[config.mk]
export PLATFORM = ihp-sg13g2
export DESIGN_NAME = serial_addsub
export DESIGN_NICKNAME = d
export VERILOG_FILES = /design/src/rtl/alu_pkg.sv /design/src/rtl/chunk_addsub.sv /design/src/rtl/serial_addsub.sv
export SDC_FILE = /design/constraint.sdc
export NUM_CORES = 1
export LEC_CHECK = 0
export BUFFER_PORTS_ARGS = -buffer_cell sg13g2_buf_2
export CAP_MARGIN = 20
export CELL_PAD_IN_SITES_DETAIL_PLACEMENT = 0
export CELL_PAD_IN_SITES_GLOBAL_PLACEMENT = 1
export CORE_ASPECT_RATIO = 0.9
export CORE_MARGIN = 20
export CORE_UTILIZATION = 25
export CTS_CLUSTER_DIAMETER = 50
export DETAILED_ROUTE_END_ITERATION = 8
export PLACE_DENSITY_LB_ADDON = 0.08
export SETUP_SLACK_MARGIN = 0.02
export SYNTH_ARGS = -nofsm -noshare
export SYNTH_HDL_FRONTEND = slang
export SYNTH_SLANG_ARGS = --single-unit
[constraint.sdc]
create_clock -name clk -period 3.15 [get_ports clk]
set_clock_uncertainty 0.2 [all_clocks]
set_input_delay 0.1575 -clock clk [delete_from_list [all_inputs] [get_ports clk]]
set_output_delay 0.1575 -clock clk [all_outputs]
set_load 0.01 [all_outputs]
[src/rtl/alu_pkg.sv]
// Shared encodings for the serial add/subtract datapath: operation codes and FSM states.
package alu_pkg;

   localparam logic OP_ADD = 1'b0;
   localparam logic OP_SUB = 1'b1;

   typedef enum logic [1:0] {
      IDLE = 2'd0,
      BUSY = 2'd1,
      DONE = 2'd2
   } state_t;

endpackage : alu_pkg

[src/rtl/chunk_addsub.sv]
// Combinational K-bit add/subtract slice with chained carry/borrow and the carry/borrow into its MSB.
module chunk_addsub
   import alu_pkg::*;
#(
   parameter int K = 8
) (
   input  logic [K-1:0] a,
   input  logic [K-1:0] b,
   input  logic         op,
   input  logic         ci,
   output logic [K-1:0] s,
   output logic         co,
   output logic         msb_ci
);

   logic [K:0] full;

   // For subtract the extra top bit wraps to 1 exactly when a borrow leaves the slice.
   always_comb begin
      if (op == OP_SUB) full = {1'b0, a} - {1'b0, b} - (K+1)'(ci);
      else              full = {1'b0, a} + {1'b0, b} + (K+1)'(ci);
   end

   assign s  = full[K-1:0];
   assign co = full[K];

   generate
      if (K == 1) begin : g_single
         assign msb_ci = ci;
      end else begin : g_low
         logic [K-1:0] low;
         always_comb begin
            if (op == OP_SUB) low = {1'b0, a[K-2:0]} - {1'b0, b[K-2:0]} - K'(ci);
            else              low = {1'b0, a[K-2:0]} + {1'b0, b[K-2:0]} + K'(ci);
         end
         assign msb_ci = low[K-1];
      end
   endgenerate

endmodule : chunk_addsub

[src/rtl/serial_addsub.sv]
// Multi-cycle N-bit adder/subtractor processing K bits per cycle with valid/ready handshakes.
// Define SERIAL_ADDSUB_SAT_EN to saturate the result on signed overflow instead of wrapping.
module serial_addsub
   import alu_pkg::*;
#(
   parameter int N = 32,
   parameter int K = 8
) (
   input  logic         clk,
   input  logic         rst,
   input  logic         in_valid,
   output logic         in_ready,
   input  logic [N-1:0] a,
   input  logic [N-1:0] b,
   input  logic         op,
   input  logic         cin,
   output logic         out_valid,
   input  logic         out_ready,
   output logic [N-1:0] res,
   output logic         cout,
   output logic         overflow,
   output logic         zero
);

   localparam int NC = N / K;
   localparam int IW = (NC > 1) ? $clog2(NC) : 1;

   generate
      if ((K < 1) || (K > N) || ((N % K) != 0)) begin : g_bad_cfg
         $error("serial_addsub: N must be a positive integer multiple of K");
      end
   endgenerate

   state_t         state;
   logic [IW-1:0]  idx;
   logic [N-1:0]   a_r;
   logic [N-1:0]   b_r;
   logic           op_r;
   logic           carry;
   logic [N-1:0]   acc;

   logic [K-1:0]   sum;
   logic           co;
   logic           msb_ci;
   logic           ovf;
   logic [N-1:0]   wrap_res;
   logic [N-1:0]   final_res;

   chunk_addsub #(.K(K)) u_chunk (
      .a      (a_r[idx*K +: K]),
      .b      (b_r[idx*K +: K]),
      .op     (op_r),
      .ci     (carry),
      .s      (sum),
      .co     (co),
      .msb_ci (msb_ci)
   );

   // Only meaningful on the last chunk, where the slice MSB is bit N-1.
   assign ovf = msb_ci ^ co;

   // NOTE: every variable assigned in always_comb gets a full default first so no latch is inferred.
   always_comb begin
      wrap_res          = acc;
      wrap_res[N-1 -: K] = sum;
`ifdef SERIAL_ADDSUB_SAT_EN
      // On overflow the true result carries the sign of a for both add and subtract.
      if (ovf) final_res = a_r[N-1] ? {1'b1, {(N-1){1'b0}}} : {1'b0, {(N-1){1'b1}}};
      else     final_res = wrap_res;
`else
      final_res = wrap_res;
`endif
   end

   // NOTE: sequential state uses non-blocking assignments so every register samples pre-edge values.
   always_ff @(posedge clk or posedge rst) begin
      if (rst) begin
         state     <= IDLE;
         in_ready  <= 1'b1;
         out_valid <= 1'b0;
         res       <= '0;
         cout      <= 1'b0;
         overflow  <= 1'b0;
         zero      <= 1'b0;
         idx       <= '0;
         a_r       <= '0;
         b_r       <= '0;
         op_r      <= OP_ADD;
         carry     <= 1'b0;
         acc       <= '0;
      end else begin
         case (state)
            IDLE: begin
               if (in_valid) begin
                  a_r      <= a;
                  b_r      <= b;
                  op_r     <= op;
                  carry    <= cin;
                  idx      <= '0;
                  in_ready <= 1'b0;
                  state    <= BUSY;
               end
            end
            BUSY: begin
               acc[idx*K +: K] <= sum;
               carry           <= co;
               if (idx == IW'(NC - 1)) begin
                  res       <= final_res;
                  cout      <= co;
                  overflow  <= ovf;
                  zero      <= (final_res == '0);
                  out_valid <= 1'b1;
                  state     <= DONE;
               end else begin
                  idx <= idx + IW'(1);
               end
            end
            DONE: begin
               if (out_ready) begin
                  out_valid <= 1'b0;
                  in_ready  <= 1'b1;
                  state     <= IDLE;
               end
            end
            default: begin
               out_valid <= 1'b0;
               in_ready  <= 1'b1;
               state     <= IDLE;
            end
         endcase
      end
   end

endmodule : serial_addsub
==> qor.yml, run 1 <==
cts.repair.resized: 0
cts_sinks: 131
wl_um: 25470
cp_slowest_stage_delay_ns: 0.38
pin_count: 107
syn_nets: 582
syn_to_final_growth_pct: 31.14
rows: 53
path_max_fanout: 8
fin_crit_sh_pct: 84.01
cts_tree: "built"
via_per_inst: 6.100
startpoint_type: "flip-flop"
start_util_pct: 25.53
r2r-end: "acc[7]$_DFFE_PP0P_"
insertion_delay_ns: 0.37
drc: 0
synth_warnings: 1
grt_usage_pct: 5.319
hp-class: "flip-flop to flip-flop"
syn_area_sq_um: 11560
core_sq_um: 45290
syn_area_per_cell_sq_um: 22.58
insertedDiodeCount: 0
worstMarginPinSlew_ns: 0.9170
maxCapViolCount: 0
drt-metal2-wl_um: 13430
required_ns: 3.19
metal4_wirelength_um: 215
setup_violations: 0
worstHoldStart: "in_ready$_DFFE_PP1P_"
grt_pass1_wl_um: 38700
netlist_instances: 512
end_kind: "flip-flop"
route.metal3.wl_um: 11830
yosysSeqAreaShare_pct: 55.51
whs_path_depth: 2
hpwl_um: 19570
cpMaxStageDelayCell: "a221oi_1"
tap_cells: 0
clockRootBuffer: "buf_8"
die_x_um: 266.7
timing.final.max_slew_violations: 0
fp.dieArea_sq_um: 65070
synthFlopType: "dfrbpq_1"
layout.nets: 820
hold_viol_final: 0
final.min_clock_period_ns: 2.646
slew-limit-headroom_pct: 63.43
path_cells: "buf_2, mux4_1, buf_1, a221oi_1, nor3_1, nor4_2, nor3_1, or4_2, mux2_1"
cp-startpoint: "idx[1]$_DFFE_PP0P_"
drtIter0Drc: 171
holdPathEnd: "in_ready$_DFFE_PP1P_"
avgRoutedWirePerCell_um: 33.92
violations: "fanout limit"
grt_max_degree: 17
htreeDepth: 5
status: "finished with violations"
place_congestion: 0.5139
drt_pass1_iterations: 4
grt_pass1_vias: 5155
max-clock-path-buffers: 3
antenna_found_initial: 0
crit_top_cell: "nor3_1"
setup_tns_ns: 0
cts_made_buffers: 49
post_route_cells_drive_above_1_share_pct: 21.97
fillerInstances: 2881
rsz0062_at_grt: "false"
drv_fanout: 1
dieHeight_um: 244.0
routed-via-count: 4581
port_buffers: 106
synth.distinct_cells: 36
worst_ep_arrival_time_ns: 2.69
clkTransAtPathRegs_ns: 0.03
ant_nets: 0
r2r-start: "idx[1]$_DFFE_PP0P_"
ff2ff_path_depth: 9
critical_path_class: "flip-flop to flip-flop"
r2r_setup_slack_ns: 0.50
ys_ff_latch: 131
grt_overflow: 0
fmax_mhz: 377.9
## per-layer routing
metal,up-vias,track usage (%),share of wire [%]
Metal3,31,8.900,46
Metal2,2113,12.82,53
Metal1,2437,-,-
Metal4,0,0,0.84
Metal5,-,0,0
## timing repair
item	in CTS	in global routing
hold buffers	69	0
hold endpoints to repair	74	0
setup buffers	0	0
## synth_stat cells (all sizes together) (5+ instances only)
library cell,count,share of area (%)
dfrbpq,131,56
mux2,122,19
buf,37,3.2
nor2,27,1.7
o21ai,26,2.0
nand2,17,1.1
a21oi,16,1.3
inv,16,0.75
mux4,16,5.3
nor3,15,1.2
nand2b,12,0.99
nor2b,10,0.78
nor4,8,0.85
a221oi,7,0.88
and2,7,0.55
nand4,6,0.56
a21o,5,0.55
or2,5,0.39
xnor2,5,0.63
## stage by stage
step | util [%] | area [sq um] | cells | hold WS (ns) | setup slack, ns
floorplan | - | 11560 | 512 | 0.05307 | 0.3456
global placement | 27.63 | 12510 | 630 | 0.1083 | 0.5705
detailed placement | 27.63 | 12510 | 630 | 0.1085 | 0.4737
CTS | 33.47 | 15160 | 751 | 0.1072 | 0.4664
global route | 33.47 | 15160 | 751 | 0.1061 | 0.3268
finish | 33.47 | 15160 | 751 | 0.1054 | 0.5037
## critical path: cells and delay by family (launching register included)
family                 cells  cell delay [ns]
AOI/OAI and AO/OA          1             0.38
buffers and inverters      2             0.35
DFF                        1             0.34
muxes                      2             0.44
and+or+nand+nor            4             0.81
## kinds of logic after synthesis
family          synth area share [%]
mux                            24.42
flops                          55.51
simple gates                   9.918
compound gates                 5.052
buf+inv                        3.971
xor+xnor                       1.130
## how the worst max path moves through the flow
stage	cells past startpoint	to
5_1_grt	10	acc[7]$_DFFE_PP0P_
2_1_floorplan	1	a_r[0]$_DFFE_PP0P_
4_1_cts	9	acc[7]$_DFFE_PP0P_
3_3_place_gp	10	acc[23]$_DFFE_PP0P_
3_5_place_dp	9	acc[15]$_DFFE_PP0P_
6_report	9	acc[7]$_DFFE_PP0P_
## cell usage in the layout, fill, tap and decap left out, types with 10 or more instances in the layout
cell	n
buf_2	110
inv_1	19
nor2_1	26
dfrbpq_1	131
nand2b_1	11
buf_8	33
o21ai_1	26
nor3_1	15
nor2b_1	10
mux2_1	122
nand2_1	16
mux4_1	16
dlygate4sd3_1	69
buf_1	45
a21oi_1	15
buf_16	16
## sequential cells by signal (all words and copies together), names as in the netlist, 2 cells and up
register,cells
state,2
res,32
a_r,32
b_r,32
idx,2
acc,24
## final cells by class
cell class              count  area, sq um  share of cell area (%)
clock buffers              49         1504                   9.921
clock inverters             3        16.33                  0.1077
inverters                  16        87.09                  0.5744
multi-input cells         328         4685                   30.90
flip-flops and latches    131         6418                   42.33
repair buffers            224         2451                   16.17
Power of run 1 is left out: the tool's default activity adds up to more than one toggle a clock period on the data nets, which glitch-free logic cannot reach.
==> inputs of run 2 (changes only) <==
clock period = 2.5 ns   (was 3.15 ns; I/O delays follow)
==> run 2 against run 1 <==
Against the previous run:
- the run still ends with fanout limit unresolved
- global-route usage about the same
- first-iteration DRC count down 2.9%
- worst setup slack worse by 0.28 ns
- final area up 0.79%
- final cell count up 1.7%
- non-clock buffer count up 13
- hold slack worse by 0.0028 ns
- clock-buffer cell count unchanged
- register-to-register slack worse by 0.28 ns
- critical path depth up 2
- critical path type unchanged
==> qor.yml, run 2 (synthesized netlist as in run 1, its figures left out) <==
setup_tns_ns: 0  # unchanged
maxCapViolCount: 0  # unchanged
dieHeight_um: 244.0  # unchanged
htreeDepth: 5  # unchanged
place_area_sq_um: 12610  # +0.74%
drt_pass1_iterations: 4  # unchanged
hp-class: "primary input to flip-flop"
startpoint_type: "flip-flop"
cts_made_buffers: 49  # unchanged
drc: 0  # unchanged
grt_usage_pct: 5.332  # +0.013 points
avgRoutedWirePerCell_um: 33.38  # -1.6%
start_util_pct: 25.53  # unchanged
reg.largest.list: "a_r (32), b_r (32), res (32)"
status: "finished with violations"
rows: 53  # unchanged
clockRootBuffer: "buf_8"
route.metal3.wl_um: 12000  # +1.5%
max-clock-path-buffers: 3  # unchanged
syn_to_final_growth_pct: 32.17
path_max_fanout: 6  # -2
metal4_wirelength_um: 145  # -33%
drv_fanout: 1  # unchanged
hpwl_um: 19760  # +0.98%
core_sq_um: 45290  # unchanged
drtIter0Drc: 166  # -2.9%
post_route_cells_drive_above_1_share_pct: 22.38  # +0.41 points
via_per_inst: 6.047  # -0.86%
cts_tree: "built"
final_common_cell: "dfrbpq_1"
routed-via-count: 4620  # +0.85%
antenna_found_initial: 0  # unchanged
most-common-layout-cells: "dfrbpq_1, mux2_1, buf_2"
placed_cells: 640  # +1.6%
tap_cells: 0  # unchanged
utilization_pct: 33.74  # +0.26 points
grt_max_degree: 17  # unchanged
pin_count: 107  # unchanged
fp.dieArea_sq_um: 65070  # unchanged
port_buffers: 106  # unchanged
worstMarginPinSlew_ns: 0.2980  # -0.6190 ns
fin_area_sq_um: 15280  # +0.79%
grt_pass1_vias: 5319  # +3.2%
violations: "fanout limit"
clkTransAtPathRegs_ns: 0.03  # about the same
place_congestion: 0.5167  # +0.54%
fmax_mhz: 440.0  # +16%
insertion_delay_ns: 0.37  # about the same
timing.final.max_slew_violations: 0  # unchanged
fillerInstances: 2864  # -0.59%
final_cells: 764  # +1.7%
cts_sinks: 131  # unchanged
rsz0062_at_grt: "false"
die_x_um: 266.7  # unchanged
grt_pass1_wl_um: 38910  # +0.54%
end_kind: "flip-flop"
ant_nets: 0  # unchanged
slew-limit-headroom_pct: 88.12  # +25 points
layout.nets: 833  # +1.6%
fin_crit_sh_pct: 90.92  # +6.9 points
critical_path_class: "flip-flop to flip-flop"
required_ns: 2.55  # -0.64 ns
final.min_clock_period_ns: 2.273  # -0.3734 ns
worst_ep_arrival_time_ns: 2.32  # -0.37 ns
grt_overflow: 0  # unchanged
hold_viol_final: 0  # unchanged
drt-metal2-wl_um: 13350  # -0.56%
insertedDiodeCount: 0  # unchanged
setup_violations: 0  # unchanged
wl_um: 25500  # +0.12%
## run 2: cell type report
type | instances | area [sq um] | area share (%)
Clock buffer | 49 | 1504 | 9.843
Clock inverter | 3 | 16.33 | 0.1069
Inverter | 16 | 88.91 | 0.5818
Multi-Input combinational cell | 328 | 4685 | 30.66
Sequential cell | 131 | 6419 | 42.01
Timing Repair Buffer | 237 | 2567 | 16.80
## run 2: what timing repair did
action	CTS	global route
hold buffers	69	0
endpoints found under the hold margin	72	0
gates resized for setup	0	2
pin swaps	0	1
setup buffers	2	1
cloned	0	0
endpoints found under the setup margin	4	15
## run 2: worst max-delay path, cell delays in order, from the launching register on
cell and delay, ns:
dfrbpq_1 0.18, buf_1 0.21, mux4_1 0.35, nand2b_1 0.11, nand2_1 0.07, a221oi_1 0.12, buf_1 0.18, o21ai_1 0.09
a221oi_1 0.22, or3_1 0.15, and2_1 0.15, mux2_1 0.12
## run 2: worst paths after layout
path	from	endpoint	slack, ns	depth (start not counted)
min reg2reg	res[18]$_DFFE_PP0P_	res[18]$_DFFE_PP0P_	0.11	1
min	a[23]	a_r[23]$_DFFE_PP0P_	0.10	3
max reg2reg	idx[1]$_DFFE_PP0P_	acc[22]$_DFFE_PP0P_	0.23	11
max in group asynchronous	rst	a_r[2]$_DFFE_PP0P_	1.17	6
max	idx[1]$_DFFE_PP0P_	acc[22]$_DFFE_PP0P_	0.23	11
min in group asynchronous	rst	res[30]$_DFFE_PP0P_	0.21	3
## run 2: per-stage QoR
| stage | hold WS [ns] | setup slack, ns |
|---|---|---|
| CTS | 0.07076 | 0.04279 |
| global placement | 0.1087 | 0.07217 |
| finish | 0.1026 | 0.2270 |
| floorplan | 0.02057 | 0.4219 |
| global route | 0.06965 | 0.02041 |
| detailed placement | 0.1097 | 0.0007472 |
## run 2: per-layer routing
| metal | up-vias | global-route usage (%) | part of all wire [%] |
|---|---|---|---|
| Metal5 | - | 0 | 0 |
| Metal4 | 0 | 0 | 0.57 |
| Metal3 | 26 | 9.086 | 47 |
| Metal2 | 2131 | 12.64 | 52 |
| Metal1 | 2463 | - | - |
Power of run 2 is left out for the same reason.
==> inputs of run 3 (changes only) <==
REMOVE_ABC_BUFFERS = 1   (was unset)
==> run 3 against run 2 <==
Against the previous run:
- non-clock buffer count rose by 7
- maximum frequency down 1.9%
- final cell count grew 0.92%
- highest routed layer unchanged
- sequential cell count did not move
- utilization rose by 0.12 points
- global-route usage decreased by 0.11 points
- first-iteration DRC count decreased by 18%
- critical path type unchanged
- die area unchanged
- the run still ends with fanout limit unresolved
==> qor.yml, run 3 (synthesized netlist as in run 1, its figures left out) <==
rows: 53  # unchanged
status: "finished with violations"
ant_nets: 0  # unchanged
critical_path_class: "flip-flop to flip-flop"
hp-class: "primary input to async pin"
reg.largest.list: "a_r (32), b_r (32), res (32)"
drt_pass1_iterations: 4  # unchanged
dieHeight_um: 244.0  # unchanged
setup_tns_ns: 0  # unchanged
clkTransAtPathRegs_ns: 0.02  # about the same
layout.nets: 840  # +0.84%
insertedDiodeCount: 0  # unchanged
grt_pass1_wl_um: 38170  # -1.9%
required_ns: 2.55  # about the same
grt_overflow: 0  # unchanged
core_sq_um: 45290  # unchanged
hpwl_um: 19570  # -0.95%
die_x_um: 266.7  # unchanged
violations: "fanout limit"
routed-via-count: 4608  # -0.26%
grt_usage_pct: 5.219  # -0.11 points
drc: 0  # unchanged
pin_count: 107  # unchanged
via_per_inst: 5.977  # -1.2%
grt_max_degree: 17  # unchanged
htreeDepth: 5  # unchanged
tap_cells: 0  # unchanged
grt_pass1_vias: 5265  # -1.0%
fin_crit_sh_pct: 92.70  # +1.8 points
final_common_cell: "dfrbpq_1"
hold_viol_final: 0  # unchanged
end_kind: "flip-flop"
clockRootBuffer: "buf_8"
drtIter0Drc: 136  # -18%
timing.final.max_slew_violations: 0  # unchanged
setup_violations: 0  # unchanged
worstMarginPinSlew_ns: 0.2818  # -0.01614 ns
wl_um: 25200  # -1.2%
most-common-layout-cells: "dfrbpq_1, mux2_1, buf_2"
place_congestion: 0.5266  # +1.9%
rsz0062_at_grt: "false"
syn_to_final_growth_pct: 32.66
cts_made_buffers: 49  # unchanged
avgRoutedWirePerCell_um: 32.69  # -2.1%
startpoint_type: "flip-flop"
port_buffers: 106  # unchanged
maxCapViolCount: 0  # unchanged
cts_sinks: 131  # unchanged
utilization_pct: 33.86  # +0.12 points
fmax_mhz: 431.5  # -1.9%
cts_tree: "built"
start_util_pct: 25.53  # unchanged
fin_ws_ns: 0.1825  # -0.04455 ns
final.min_clock_period_ns: 2.318  # +0.04455 ns
antenna_found_initial: 0  # unchanged
post_route_cells_drive_above_1_share_pct: 22.18  # -0.20 points
fp.dieArea_sq_um: 65070  # unchanged
place_worst_setup_slack_ns: 0.06891  # +0.06816 ns
drv_fanout: 1  # unchanged
worst_ep_arrival_time_ns: 2.37  # +0.05 ns
slew-limit-headroom_pct: 88.76  # +0.64 points
path_max_fanout: 8  # +2
max-clock-path-buffers: 3  # unchanged
insertion_delay_ns: 0.37  # about the same
run 3: worst max-delay path: stages (launching register included):
cell and delay (ns):
dfrbpq_1 0.23, buf_8 0.13, mux4_1 0.30, buf_1 0.14, nand2b_1 0.05, nand4_1 0.17
a21oi_1 0.11, a21o_1 0.16, a221oi_1 0.16, and4_1 0.15, or4_2 0.28, mux2_1 0.12
run 3: per-layer routing:
layer   global-route usage, %  up-vias  routed length (um)
Metal5                      0        -                   0
Metal4                0.07463        0                 174
Metal3                  8.746       27               11710
Metal2                  12.49     2105               13320
Metal1                      -     2476                   -
run 3: final timing paths:
| kind | endpoint | depth (start not counted) | start | slack (ns) |
|---|---|---|---|---|
| worst max-delay path | acc[7]$_DFFE_PP0P_ | 11 | idx[0]$_DFFE_PP0P_ | 0.18 |
| worst min-delay path | a_r[14]$_DFFE_PP0P_ | 3 | rst | 0.04 |
| worst max register to register | acc[7]$_DFFE_PP0P_ | 11 | idx[0]$_DFFE_PP0P_ | 0.18 |
| worst min register to register | cout$_DFFE_PP0P_ | 2 | cout$_DFFE_PP0P_ | 0.10 |
| max in group asynchronous | res[11]$_DFFE_PP0P_ | 5 | rst | 1.49 |
| min in group clk | cout$_DFFE_PP0P_ | 2 | cout$_DFFE_PP0P_ | 0.10 |
run 3: final cells by class:
type                            count  area (sq um)
Fill cell                        2863         29960
Sequential cell                   131          6418
Multi-Input combinational cell    328          4685
Timing Repair Buffer              244          2627
Clock buffer                       49          1504
Inverter                           16         87.09
Clock inverter                      3         16.33
run 3: stage by stage:
stage / hold slack (ns) / std cells / instance area, sq um
finish: 0.04232 / 771 / 15340
global route: 0.07003 / 771 / 15340
CTS: 0.04073 / 767 / 15290
detailed placement: 0.09771 / 647 / 12660
global placement: 0.1012 / 647 / 12660
floorplan: 0.02057 / 475 / 11190
run 3: timing repair:
item,in CTS,in global routing
setup endpoints to repair,0,29
hold endpoints to repair,71,0
setup buffers,0,4
resized for setup,0,5
hold buffers,68,0
Power of run 3 is left out for the same reason.
